==> config.mk <==
export PLATFORM = ihp-sg13g2
export DESIGN_NAME = float_sum_sequencer
export DESIGN_NICKNAME = d
export VERILOG_FILES = /design/src/rtl/float_sum_sequencer.sv
export SDC_FILE = /design/constraint.sdc
export NUM_CORES = 1
export LEC_CHECK = 0
export ABC_AREA = 0
export BUFFER_PORTS_ARGS = -buffer_cell sg13g2_buf_2
export CORE_MARGIN = 24
export CORE_UTILIZATION = 50
export DETAILED_ROUTE_END_ITERATION = 7
export PLACE_DENSITY = 0.78
export RECOVER_POWER = 50
export SLEW_MARGIN = 10
export SYNTH_ARGS = -nofsm -noshare
export SYNTH_HDL_FRONTEND = slang
export SYNTH_SLANG_ARGS = --single-unit
==> constraint.sdc <==
create_clock -name clk -period 5.2 [get_ports clk]
set_input_delay 1.04 -clock clk [delete_from_list [all_inputs] [get_ports clk]]
set_output_delay 1.04 -clock clk [all_outputs]
set_load 0.05 [all_outputs]
==> src/rtl/float_sum_sequencer.sv <==
// float_sum_sequencer
//   Initiator side of the float unit req/ack protocol. Accepts a stream of
//   floats, issues one add (acc + element) per element to an external float
//   adder, keeps the running sum and presents it at end-of-stream with a
//   ready/valid handshake.
//
//   Optional feature macro: FLOAT_SEQ_TIMEOUT_EN
//     When defined, an add that is not acked within TIMEOUT_CYCLES aborts the
//     sum: the partial accumulator is reported with sum_err=1, and any
//     remaining elements of the stream are drained (accepted, no req) up to
//     and including the in_last element.
//
//   Handshakes: a transfer happens on a rising edge where valid and ready are
//   both high; valid never depends on ready. req and ack are single-cycle
//   pulses with their data valid in the same cycle.
//
//   dbg_state exposes the FSM state encoding for observation.

module float_sum_sequencer #(
    parameter int float_width    = 32,
    parameter int COUNT_WIDTH    = 16,
    parameter int TIMEOUT_CYCLES = 16
) (
    input  logic                   clk,
    input  logic                   rst,
    input  logic                   in_valid,
    output logic                   in_ready,
    input  logic [float_width-1:0] in_data,
    input  logic                   in_last,
    output logic                   req,
    output logic [float_width-1:0] a,
    output logic [float_width-1:0] b,
    input  logic                   ack,
    input  logic [float_width-1:0] add_out,
    output logic                   sum_valid,
    input  logic                   sum_ready,
    output logic [float_width-1:0] sum,
    output logic [COUNT_WIDTH-1:0] sum_count,
    output logic                   sum_err,
    output logic [2:0]             dbg_state
);

    typedef enum logic [2:0] {
        S_IDLE  = 3'd0,
        S_ISSUE = 3'd1,
        S_WAIT  = 3'd2,
        S_DONE  = 3'd3,
        S_DRAIN = 3'd4
    } state_t;

    state_t                 state_q, state_d;
    logic [float_width-1:0] acc_q, acc_d;
    logic [COUNT_WIDTH-1:0] count_q, count_d;
    logic [float_width-1:0] a_q, a_d;
    logic [float_width-1:0] b_q, b_d;
    logic                   last_q, last_d;
    logic [float_width-1:0] sum_q, sum_d;
    logic [COUNT_WIDTH-1:0] sum_count_q, sum_count_d;
    logic                   timeout;
    logic                   accept;

`ifdef FLOAT_SEQ_TIMEOUT_EN
    localparam int TW = $clog2(TIMEOUT_CYCLES) + 1;
    logic [TW-1:0] timer_q, timer_d;
    logic          err_q, err_d;

    // Last WAIT cycle of the budget with no ack in sight
    assign timeout = (timer_q == TW'(TIMEOUT_CYCLES - 1));
    assign sum_err = err_q;
`else
    assign timeout = 1'b0;
    assign sum_err = 1'b0;
`endif

    assign accept    = in_valid & in_ready;
    assign a         = a_q;
    assign b         = b_q;
    assign sum       = sum_q;
    assign sum_count = sum_count_q;
    assign dbg_state = state_q;

    // FSM state register
    always_ff @(posedge clk or posedge rst) begin
        if (rst) begin
            state_q <= S_IDLE;
        end else begin
            state_q <= state_d;
        end
    end

    // FSM next-state logic; ack only matters while an add is outstanding (WAIT)
    always_comb begin
        state_d = state_q;
        case (state_q)
            S_IDLE:  if (accept) state_d = S_ISSUE;
            S_ISSUE: state_d = S_WAIT;
            S_WAIT: begin
                if (ack) begin
                    state_d = last_q ? S_DONE : S_IDLE;
                end else if (timeout) begin
                    state_d = last_q ? S_DONE : S_DRAIN;
                end
            end
            S_DONE:  if (sum_ready) state_d = S_IDLE;
            S_DRAIN: if (accept && in_last) state_d = S_DONE;
            default: state_d = S_IDLE;
        endcase
    end

    // FSM outputs; in_ready is forced low while reset is asserted
    always_comb begin
        in_ready  = 1'b0;
        req       = 1'b0;
        sum_valid = 1'b0;
        case (state_q)
            S_IDLE:  in_ready  = ~rst;
            S_ISSUE: req       = 1'b1;
            S_DONE:  sum_valid = 1'b1;
            S_DRAIN: in_ready  = ~rst;
            default: ;
        endcase
    end

    // Datapath next-state: operand capture, accumulation and result latching
    always_comb begin
        acc_d       = acc_q;
        count_d     = count_q;
        a_d         = a_q;
        b_d         = b_q;
        last_d      = last_q;
        sum_d       = sum_q;
        sum_count_d = sum_count_q;
`ifdef FLOAT_SEQ_TIMEOUT_EN
        timer_d     = timer_q;
        err_d       = err_q;
`endif
        case (state_q)
            S_IDLE: begin
                if (accept) begin
                    a_d    = acc_q;
                    b_d    = in_data;
                    last_d = in_last;
                end
            end
            S_ISSUE: begin
`ifdef FLOAT_SEQ_TIMEOUT_EN
                timer_d = '0;
`endif
            end
            S_WAIT: begin
                if (ack) begin
                    acc_d   = add_out;
                    count_d = count_q + 1'b1;
                    if (last_q) begin
                        sum_d       = add_out;
                        sum_count_d = count_q + 1'b1;
                    end
                end else begin
`ifdef FLOAT_SEQ_TIMEOUT_EN
                    timer_d = timer_q + 1'b1;
                    if (timeout) begin
                        // Partial result: the unacked element is not included
                        sum_d       = acc_q;
                        sum_count_d = count_q;
                        err_d       = 1'b1;
                    end
`endif
                end
            end
            S_DONE: begin
                if (sum_ready) begin
                    acc_d   = '0;
                    count_d = '0;
`ifdef FLOAT_SEQ_TIMEOUT_EN
                    err_d   = 1'b0;
`endif
                end
            end
            default: ;
        endcase
    end

    // Datapath registers
    always_ff @(posedge clk or posedge rst) begin
        if (rst) begin
            acc_q       <= '0;
            count_q     <= '0;
            a_q         <= '0;
            b_q         <= '0;
            last_q      <= 1'b0;
            sum_q       <= '0;
            sum_count_q <= '0;
        end else begin
            acc_q       <= acc_d;
            count_q     <= count_d;
            a_q         <= a_d;
            b_q         <= b_d;
            last_q      <= last_d;
            sum_q       <= sum_d;
            sum_count_q <= sum_count_d;
        end
    end

`ifdef FLOAT_SEQ_TIMEOUT_EN
    // Ack timer and abort flag
    always_ff @(posedge clk or posedge rst) begin
        if (rst) begin
            timer_q <= '0;
            err_q   <= 1'b0;
        end else begin
            timer_q <= timer_d;
            err_q   <= err_d;
        end
    end
`endif

endmodule

; ---- After elaboration in Yosys (flattened, before gate mapping)
; Index checks and enable logic that the tools add are counted.
; W data, S select, Z words.
[totals]
ff_bits = 164
output_inout_bits = 119
elab_cells = 42
[op_classes]
n_addsub = 1
n_eq_ne = 8
muxes = 15
n_bitwise = 2
reduce_logical = 8
[ops]
columns = cell, n
row1 = $mux W32, 2
row2 = $pmux W32 S2, 1
row3 = $mux W16, 2
row4 = $pmux W16 S2, 1
row5 = $add A16 B1 Y16 const B, 1
row6 = $pmux W3 S5, 1
row7 = $mux W3, 4
row8 = $ne A2 B2 Y1 const B, 4
row9 = $eq A3 B2 Y1 const B, 2
row10 = $reduce_and A3 Y1, 2
row11 = $reduce_and A4 Y1, 1
row12 = $eq A3 B1 Y1 const B, 1
row13 = $eq A3 B3 Y1 const B, 1
row14 = $logic_not A3 Y1, 1
row15 = $mux W1, 3
row16 = $mux W2, 1
row17 = $reduce_and A2 Y1, 1
row18 = $reduce_bool A2 Y1, 1
row19 = $reduce_or A2 Y1, 1
row20 = $and A1 B1 Y1, 1
row21 = $logic_and A1 B1 Y1, 1
row22 = $not A1 Y1, 1

; ---- Longest topological paths before layout
; Gate-level depths: netlist of the first run.
[logic_depth]
ltp_word = 7
depth_mapped = 8

; ---- Worst setup path after synthesis of the first run
; OpenSTA, ideal clock, no wires.
[synth_timing]
path_kind = input port to output port
startpoint = in rst
endpoint = out in_ready
t_arrival_ps = 1549
setup_slack_ps = 2611
stages = 1
path_buffers = 0
cell_sequence = nor3_1
[synth_between]
elab_chain_cells = 2
[synth_rtl]
columns = element, line_no
row1 = start: declaration, 25  ; input logic rst,
row2 = $not A1 Y1, "116, 119"
row3 = $mux W1, n/a
row4 = end: declaration, 27  ; output logic in_ready,
; Every way passes these cells.

; ---- Final worst setup path of the first run
; Same ends and word-level chain as after synthesis.

==> flow_summary.yaml, run 1 <==
outcome:
  outcome: "finished with violations"
  violations: "max-fanout violations"
layout:
  area.growth.synth_to_final_pct: 26.3
  drive_gt1_frac: 0.237
  antenna_cells: 0
  fin_cells: 768
  finalNetCount: 837
clock_network:
  clk_path_buf_depth: 3
  cts_tree: "done"
  cts.sinks: 163
  clockRootBuffer: "buf_8"
  post_cts_resized: 0
  htree_levels: 5
  post-cts-setup-buffers: 0
  numCtsBuffers: 49
  clock_latency_ns: 0.37
  cts_hold_buf: 0
  clkTransAtPathRegs_ns: 0.03
timing:
  skew_ns: 0.00873
  fin_crit_ns: 2.48
  drv_fanout: 1
  finalSetupViolCount: 0
  tns_ns: 0
  max_freq_ghz: 0.403
  rsz0062_at_grt: "false"
  final-hold-violation-count: 0
  worstMarginPinSlew_ns: 0.326
  fin_crit_sh: 0.477
  slew_headroom: 0.870
  slew_violations: 0
routing:
  wl_metal2_um: 14600
  postRouteAntennaNets: 0
  dr_wl_metal3_um: 9830
  wl_metal4_um: 171
  drt_first_iter_violations: 193
  routed_wl_um: 24600
  dr.pass1.iters: 4
  dr_total_vias: 4611
  wl_per_cell_um: 32.0
  routed_via_density: 6.00
  drc: 0
logic_synthesis:
  synth_seq_area_share: 0.662
  yosysWarnings: 1
  synthCells: 506
  synth.avg_cell_area_um2: 23.8
  syn-cell-area_um2: 12100
  synth.ff_latch_count: 163
  ys_types: 30
worst_setup_path:
  r2r_slack_ns: 3.38
  critPathRequiredTime_ns: 4.16
  reg2reg_to: "a[25]$_DFFE_PP0P_"
  crit_path_max_incr_delay_ns: 0.20
  path_buf_inv: 2
  crit_path_end_kind: "output port"
  worstPathArrival_ns: 1.44
  crit_fanout: 2
  critical_path.slowest_cell: "buf_2"
  critical_path.cell_chain: "buf_1 -> nor3_1 -> buf_2"
  crit_family: "buffers and inverters"
  start_kind: "input pin"
  r2r-start: "dbg_state[1]$_DFFE_PP0P_"
  worstRegToRegCells: 7
  critical_path_class: "in2out"
grt:
  grt_pass1_wl_um: 37400
  overflow: 0
  antenna_found_initial: 0
  grt_pass1_vias: 5036
  busiest_layer: "Metal2"
  grt_use_metal4: 0
  grt_start_max_net_pins: 17
  gr-usage-metal3: 0.117
  grt.metal2_usage: 0.211
  gr-usage-all-layers: 0.0794
pwr:
  p_total_mw: 5.41
  p_per_area_nw_per_um2: 356
  p_leak_nw: 640
  ir_drop_mv: 6.18
place:
  finalWeightedCongestion: 0.560
  place_inst: 716
  portBuffers: 186
  post-dp-hpwl_um: 19400
floorplan:
  die_area_um2: 41300
  coreArea_um2: 23400
  fp-row-count: 40
  pin_count: 189
  die_h_um: 203
  die_x_um: 203
  start_util: 0.514
  nWellTaps: 0
min_path:
  worstHoldEndpoint: "sum_count[8]$_DFFE_PP0P_"
  hold-path-cell-count: 2
  hold_class: "reg2reg"
  min_from: "sum_count[8]$_DFFE_PP0P_"
run:
  drv_cap: 0
-- area by class of cell --
| class | count | area [um2] |
|---|---|---|
| clock buffers | 49 | 1500 |
| multi-input cells | 264 | 3460 |
| flip-flops and latches | 163 | 7990 |
| tie cells | 2 | 14.5 |
| fillers | 1066 | 8220 |
| clock inverters | 3 | 16.3 |
| inverters | 39 | 212 |
| repair buffers | 248 | 2030 |
-- worst max-delay path by stage --
stage                         to  start  slack, ns  cells past startpoint
6_report                in_ready    rst       2.72                      3
2_1_floorplan   a[0]$_DFFE_PP0P_    rst       1.18                      1
3_3_place_gp   a[26]$_DFFE_PP0P_    rst       2.60                      8
3_5_place_dp   a[25]$_DFFE_PP0P_    rst       2.49                      8
4_1_cts                 in_ready    rst       2.73                      3
5_1_grt                 in_ready    rst       2.69                      3
-- layout by cell type (no fill, tap or decap), types with 11 or more instances in the layout --
cell type and instances:
a22oi_1 34, buf_1 119, buf_16 16, buf_2 129, buf_8 33, dfrbpq_1 163
inv_1 42, mux2_1 100, nand2_1 32, o21ai_1 32, xnor2_1 11
-- cell families (layout without fill, tap and decap cells) --
logic type,after synthesis,in the layout,share of synthesized area
XOR/XNOR,15,15,0.0181
AO/OA/AOI/OAI,76,76,0.0634
other,1,2,0.000602
multiplexers,100,100,0.151
flip-flops,163,163,0.662
AND/OR/NAND/NOR,73,73,0.0548
buffers and inverters,78,339,0.0501
-- sequential cells by signal, indices dropped and copies added (netlist names) --
signal and cells:
a 32, acc_q 32, b 32, sum 32, count_q 16, sum_count 16
dbg_state 2, last_q 1
-- cell usage after synthesis --
| master | n | area [um2] |
|---|---|---|
| a21o_1 | 4 | 50.8 |
| buf_1 | 11 | 79.8 |
| or3_1 | 1 | 12.7 |
| nand2_1 | 32 | 232 |
| nor2_1 | 6 | 43.5 |
| buf_2 | 19 | 172 |
| or4_2 | 1 | 16.3 |
| tielo | 1 | 7.26 |
| or2_1 | 4 | 36.3 |
| nor3_1 | 4 | 36.3 |
| nand2b_1 | 2 | 18.1 |
| buf_4 | 8 | 116 |
| and2_1 | 3 | 27.2 |
| xnor2_1 | 11 | 160 |
| nor4_1 | 2 | 21.8 |
| and4_1 | 1 | 14.5 |
| nand3_1 | 5 | 45.4 |
| nor2b_1 | 2 | 18.1 |
| nor3_2 | 1 | 16.3 |
| a22oi_1 | 34 | 369 |
| nand4_1 | 6 | 65.3 |
| dfrbpq_1 | 163 | 7990 |
| xor2_1 | 4 | 58.1 |
| inv_1 | 39 | 212 |
| nor4_2 | 2 | 43.5 |
| nand3b_1 | 1 | 12.7 |
| a21oi_1 | 6 | 54.4 |
| buf_8 | 1 | 23.6 |
| o21ai_1 | 32 | 290 |
| mux2_1 | 100 | 1810 |
-- through the flow --
stage               hold slack [ns]  area [um2]  worst slack [ns]   util
global placement              0.274       13800              2.60  0.589
finish                        0.286       15200              2.72  0.649
CTS                           0.289       15300              2.73  0.654
detailed placement            0.281       13800              2.49  0.589
global route                  0.304       15200              2.69  0.649
floorplan                     0.272       12100              1.18      -
-- where the power goes --
part	internal [mW]	switching, mW
Clock	0.913	0.397
Combinational	0.491	1.02
Sequential	2.41	0.180
-- layer usage --
metal,vias to the layer above,part of all wire
Metal5,-,0
Metal4,0,0.0070
Metal3,38,0.40
Metal2,2180,0.59
Metal1,2393,-
-- worst reg2reg max path, delay by kind of cell (launching register included) --
kind | cells | stage delay [ns]
flip-flops | 1 | 0.20
multiplexers | 1 | 0.18
buffers and inverters | 4 | 0.88
AND/OR/NAND/NOR | 2 | 0.43
Note: power is estimated with default switching activity, not from simulation.
==> inputs of run 2 (changes only) <==
Settings changed: ABC_AREA 0 to 1, CORE_UTILIZATION 50 to 47, PLACE_DENSITY 0.78 to 0.77.
Clock period 5.2 ns to 2.2 ns, I/O delays scaled along.
==> flow_summary.yaml, run 2 <==
outcome:
  outcome: "finished with violations"
  violations: "max-fanout violations"
clock_network:
  post_cts_resized: 0
  clk_path_buf_depth: 3
  clockRootBuffer: "buf_8"
  clkTransAtPathRegs_ns: 0.03
  htree_levels: 5
  numCtsBuffers: 49
  cts_hold_buf: 0
  cts_tree: "done"
  post-cts-setup-buffers: 0
  clock_latency_ns: 0.37
  cts.sinks: 163
logic_synthesis:
  synth_top_area_frac: 0.675
  ys_types: 24
  synth.top_cells.by_count: "163 x dfrbpq_1, 65 x mux2_1, 64 x o21ai_1"
  synth.avg_cell_area_um2: 21.0
  synthFlopType: "dfrbpq_1"
  yosysTopAreaCell: "dfrbpq_1"
  synth.ff_latch_count: 163
  synth_seq_area_share: 0.675
  yosysMostFrequentCell: "dfrbpq_1"
  synthTopCellsByArea: "dfrbpq_1 68%, mux2_1 10%, o21ai_1 4.9%, nand2_1 3.8%, nor2_1 3.1%"
  yosysWarnings: 1
  synthCells: 563
  syn-cell-area_um2: 11800
min_path:
  hold_class: "in2reg"
  hold-path-cell-count: 3
  worstHoldEndpoint: "last_q$_DFFE_PP0P_"
  min_from: "in_last"
worst_setup_path:
  r2r_slack_ns: 0.46
  worstRegToRegCells: 11
  critPathRequiredTime_ns: 2.45
  startpoint: "count_q[0]$_DFFE_PP0P_"
  critical_path_class: "reg2reg"
  crit_path_end_kind: "flop"
  crit_fanout: 5
  start_kind: "flop"
  worstPathArrival_ns: 1.99
  r2r-start: "count_q[0]$_DFFE_PP0P_"
  reg2reg_to: "sum_count[15]$_DFFE_PP0P_"
timing:
  fin_crit_ns: 1.74
  skew_ns: 0.00736
  drv_fanout: 1
  finalSetupViolCount: 0
  fin_crit_sh: 0.790
  worstMarginPinSlew_ns: 0.251
  slew_headroom: 0.900
  final-hold-violation-count: 0
  slew_violations: 0
  max_freq_ghz: 0.575
  tns_ns: 0
  rsz0062_at_grt: "false"
routing:
  routed_wl_um: 25300
  drc: 0
  routed_via_density: 5.71
  wl_metal4_um: 359
  drt_first_iter_violations: 180
  wl_per_cell_um: 30.0
  dr.pass1.iters: 4
  postRouteAntennaNets: 0
  wl_metal2_um: 13400
  dr_wl_metal3_um: 11500
  dr_total_vias: 4811
grt:
  grt_start_max_net_pins: 17
  gr-usage-all-layers: 0.0800
  overflow: 0
  grt_pass1_vias: 5344
  antenna_found_initial: 0
  grt_pass1_wl_um: 38400
pwr:
  p_comb_frac: 0.253
  switchingPower_mw: 3.48
  p_per_area_nw_per_um2: 788
  p_int_mw: 8.54
  switching_share: 0.289
  p_leak_nw: 704
  seqPwrFrac: 0.487
  p_total_mw: 12.0
  ir_drop_mv: 5.97
  power.share.clock: 0.260
layout:
  fin_area_um2: 15200
  final_cell_mix: "163 x dfrbpq_1, 148 x buf_2, 108 x buf_1, 65 x mux2_1"
  area.growth.synth_to_final_pct: 28.9
  fin_cells: 843
  finalNetCount: 912
  drive_gt1_frac: 0.248
  antenna_cells: 0
  fin_util: 0.621
  final_common_cell: "dfrbpq_1"
floorplan:
  die_h_um: 207
  fp-row-count: 41
  die_area_um2: 42700
  die_x_um: 207
  coreArea_um2: 24500
  nWellTaps: 0
  pin_count: 189
  start_util: 0.482
run:
  drv_cap: 0
place:
  place_inst: 791
  post-dp-hpwl_um: 19700
  portBuffers: 186
  dpl_cell_area_um2: 13800
  finalWeightedCongestion: 0.613
-- run 2: cell types whose count changed in the layout (fill, tap and decap cells not counted), moves of 30 or more --
cell and change:
a21oi_1 +34, a22oi_1 -33, mux2_1 -35, nand2_1 +30, nor2_1 +45, o21ai_1 +32
-- run 2: cell type report --
type	count	area, um2
clock buffers	49	1500
clock inverters	3	16.3
fillers	1185	9310
inverters	63	347
multi-input cells	307	3240
flip-flops and latches	163	7990
tie cells	2	14.5
repair buffers	256	2130
-- run 2: worst max path at each step --
stage                                end  slack, ns  cells after the start
2_1_floorplan           a[0]$_DFFE_PP0P_       0.14                      1
3_3_place_gp           b[23]$_DFFE_PP0P_       0.63                      6
3_5_place_dp   sum_count[15]$_DFFE_PP0P_       0.50                     11
4_1_cts        sum_count[15]$_DFFE_PP0P_       0.49                     11
5_1_grt          count_q[15]$_DFFE_PP0P_       0.21                     11
6_report       sum_count[15]$_DFFE_PP0P_       0.46                     11
-- run 2: worst max-delay path, stage by stage (launching register included) --
cell      delay [ns]
dfrbpq_1        0.24
nand2_2         0.09
nor3_2          0.14
nand4_1         0.22
nor3_2          0.18
nand4_1         0.26
nor2_2          0.16
nand3_1         0.12
nand2_1         0.07
nand2_2         0.07
nand2_2         0.04
nand2_2         0.04
-- run 2: cells by family (layout without fill, tap and decap cells) --
family,Yosys count,after routing,synth area share
xor gates and xnor gates,5,5,0.00614
DFF,163,163,0.675
muxes,65,65,0.0997
and+or+nand+nor,131,131,0.0867
AOI/OAI and AO/OA,106,106,0.0818
other,1,2,0.000614
buffers and inverters,92,371,0.0497
-- run 2: per-stage QoR --
step	hold WS, ns	worst slack [ns]
after floorplan	0.267	0.139
after detailed placement	0.281	0.498
after CTS	0.226	0.494
after global placement	0.277	0.631
final	0.253	0.461
after global routing	0.225	0.210
-- run 2: per-layer routing --
metal / part of all wire / track usage
Metal2: 0.53 / 0.197
Metal3: 0.45 / 0.129
Metal4: 0.014 / 0.000728
Metal5: 0 / 0
-- run 2: power groups by stage --
stage / Sequential, mW / Clock [mW] / Combinational [mW]
floorplan: 7.02 / 0 / 0.914
global placement: 5.84 / 0 / 3.06
detailed placement: 5.88 / 0 / 3.12
CTS: 5.86 / 3.15 / 3.15
global route: 5.93 / 3.29 / 3.26
finish: 5.85 / 3.12 / 3.04
==> inputs of run 3 (changes only) <==
Clock period 2.2 ns to 1.45 ns, I/O delays scaled along.
==> flow_summary.yaml, run 3 (synthesized netlist as in run 2, its figures left out) <==
outcome:
  outcome: "finished with violations"
  violations: "max-fanout violations, negative setup slack"
timing:
  tns_ns: -0.0683
  drv_fanout: 1
  skew_ns: 0.00410
  fin_crit_ns: 1.48
  slew_headroom: 0.897
  slew_violations: 0
  max_freq_ghz: 0.675
  rsz0062_at_grt: "true"
  fin_crit_sh: 1.02
  worstMarginPinSlew_ns: 0.259
  setup_ws_ns: -0.0306
  finalSetupViolCount: 4
  final-hold-violation-count: 0
layout:
  seq_area_um2: 7990
  antenna_cells: 0
  fill_cells: 1147
  drive_gt1_frac: 0.254
  finalNetCount: 934
  final_common_cell: "dfrbpq_1"
  final_cell_mix: "160 x dfrbpq_1, 145 x buf_2, 128 x buf_1, 65 x mux2_1, 64 x o21ai_1"
  fin_area_um2: 15500
  multi_input_area_um2: 3260
  area.growth.synth_to_final_pct: 30.8
routing:
  dr.pass1.iters: 4
  routed_wl_um: 25800
  routed_via_density: 5.78
  postRouteAntennaNets: 0
  wl_metal4_um: 820
  drt_first_iter_violations: 234
  wl_per_cell_um: 29.8
  wl_metal2_um: 13800
  drc: 0
  dr_total_vias: 4997
  dr_wl_metal3_um: 11200
grt:
  antenna_found_initial: 0
  grt_pass1_wl_um: 38300
  overflow: 0
  grt_pass1_vias: 5328
  grt_start_max_net_pins: 17
  gr-usage-all-layers: 0.0792
worst_setup_path:
  r2r-start: "count_q[0]$_DFFE_PP0P_"
  critical_path_class: "reg2reg"
  worstPathArrival_ns: 1.71
  cp-endpoint: "sum_count[13]$_DFFE_PP0P_"
  startpoint: "count_q[0]$_DFFE_PP0P_"
  r2r_slack_ns: -0.03
  crit_path_end_kind: "flop"
  critPathRequiredTime_ns: 1.68
  worstRegToRegCells: 10
  crit_fanout: 3
  start_kind: "flop"
  reg2reg_to: "sum_count[13]$_DFFE_PP0P_"
run:
  drv_cap: 0
clock_network:
  numCtsBuffers: 49
  cts_tree: "done"
  clock_latency_ns: 0.36
  clkTransAtPathRegs_ns: 0.03
  htree_levels: 5
  clockRootBuffer: "buf_8"
  cts.sinks: 163
  clk_path_buf_depth: 3
pwr:
  p_per_area_nw_per_um2: 1180
  ir_drop_mv: 13.6
  p_total_mw: 18.3
  p_leak_nw: 693
floorplan:
  pin_count: 189
  die_area_um2: 42700
  die_x_um: 207
  coreArea_um2: 24500
  nWellTaps: 0
  fp-row-count: 41
  die_h_um: 207
  start_util: 0.482
place:
  post-dp-hpwl_um: 20100
  portBuffers: 186
  finalWeightedCongestion: 0.613
  dpl_cell_area_um2: 14000
min_path:
  hold_class: "in2reg"
[run 3: cell count changes in the layout (fill, tap and decap cells not counted), moves of 2 or more]
cell and delta:
buf_2 -3, buf_8 +2, buf_1 +20, inv_1 -3
buf_4 +3, dfrbpq_1 -3, dfrbpq_2 +3, inv_2 +3
[run 3: how the worst min path moves through the flow]
stage / to / slack (ns) / cells after the start / startpoint
2_1_floorplan: acc_q[19]$_DFFE_PP0P_ / 0.27 / 2 / acc_q[19]$_DFFE_PP0P_
3_3_place_gp: acc_q[30]$_DFFE_PP0P_ / 0.28 / 2 / acc_q[30]$_DFFE_PP0P_
3_5_place_dp: acc_q[18]$_DFFE_PP0P_ / 0.28 / 2 / acc_q[18]$_DFFE_PP0P_
4_1_cts: last_q$_DFFE_PP0P_ / 0.09 / 3 / in_last
5_1_grt: b[15]$_DFFE_PP0P_ / 0.09 / 2 / in_data[15]
6_report: last_q$_DFFE_PP0P_ / 0.11 / 3 / in_last
[run 3: worst max-delay path, stage by stage (launching register included)]
cell and delay [ns]:
dfrbpq_2 0.19, nand2_2 0.08, nor3_2 0.12, nand4_1 0.21, nor3_2 0.15, nand4_1 0.11
buf_2 0.12, nor2_2 0.08, buf_1 0.10, xnor2_1 0.09, o21ai_1 0.10
[run 3: report_power, final]
part	switching (mW)	internal [mW]
clock network	1.43	3.27
logic	3.29	1.43
registers	0.556	8.32
total	5.28	13.0
[run 3: layer usage]
metal | share of wire | vias to the layer above | GRT usage
Metal5 | 0 | - | 0
Metal4 | 0.032 | 0 | 0.00697
Metal3 | 0.43 | 96 | 0.125
Metal2 | 0.54 | 2330 | 0.193
Metal1 | - | 2571 | -
[run 3: area by class of cell]
class	instances	share of cell area
inverters	63	0.0228
clock buffers	49	0.0972
tie cells	2	0.000938
repair buffers	278	0.151
clock inverters	3	0.00106
flip-flops and latches	163	0.517
multi-input cells	307	0.211
[run 3: metrics by stage]
step,worst slack (ns),hold WS (ns),std cells,util
3_5_place_dp,0.0339,0.281,804,0.569
2_1_floorplan,-0.0495,0.267,564,-
4_1_cts,0.0316,0.0884,856,0.631
5_1_grt,-0.123,0.0914,865,0.630
6_report,-0.0306,0.107,865,0.630
3_3_place_gp,0.0733,0.277,804,0.569
[run 3: timing repair]
action,CTS,global route
hold buffers,0,0
setup buffers,0,9
gates resized for setup,0,13
setup endpoints to repair,0,56
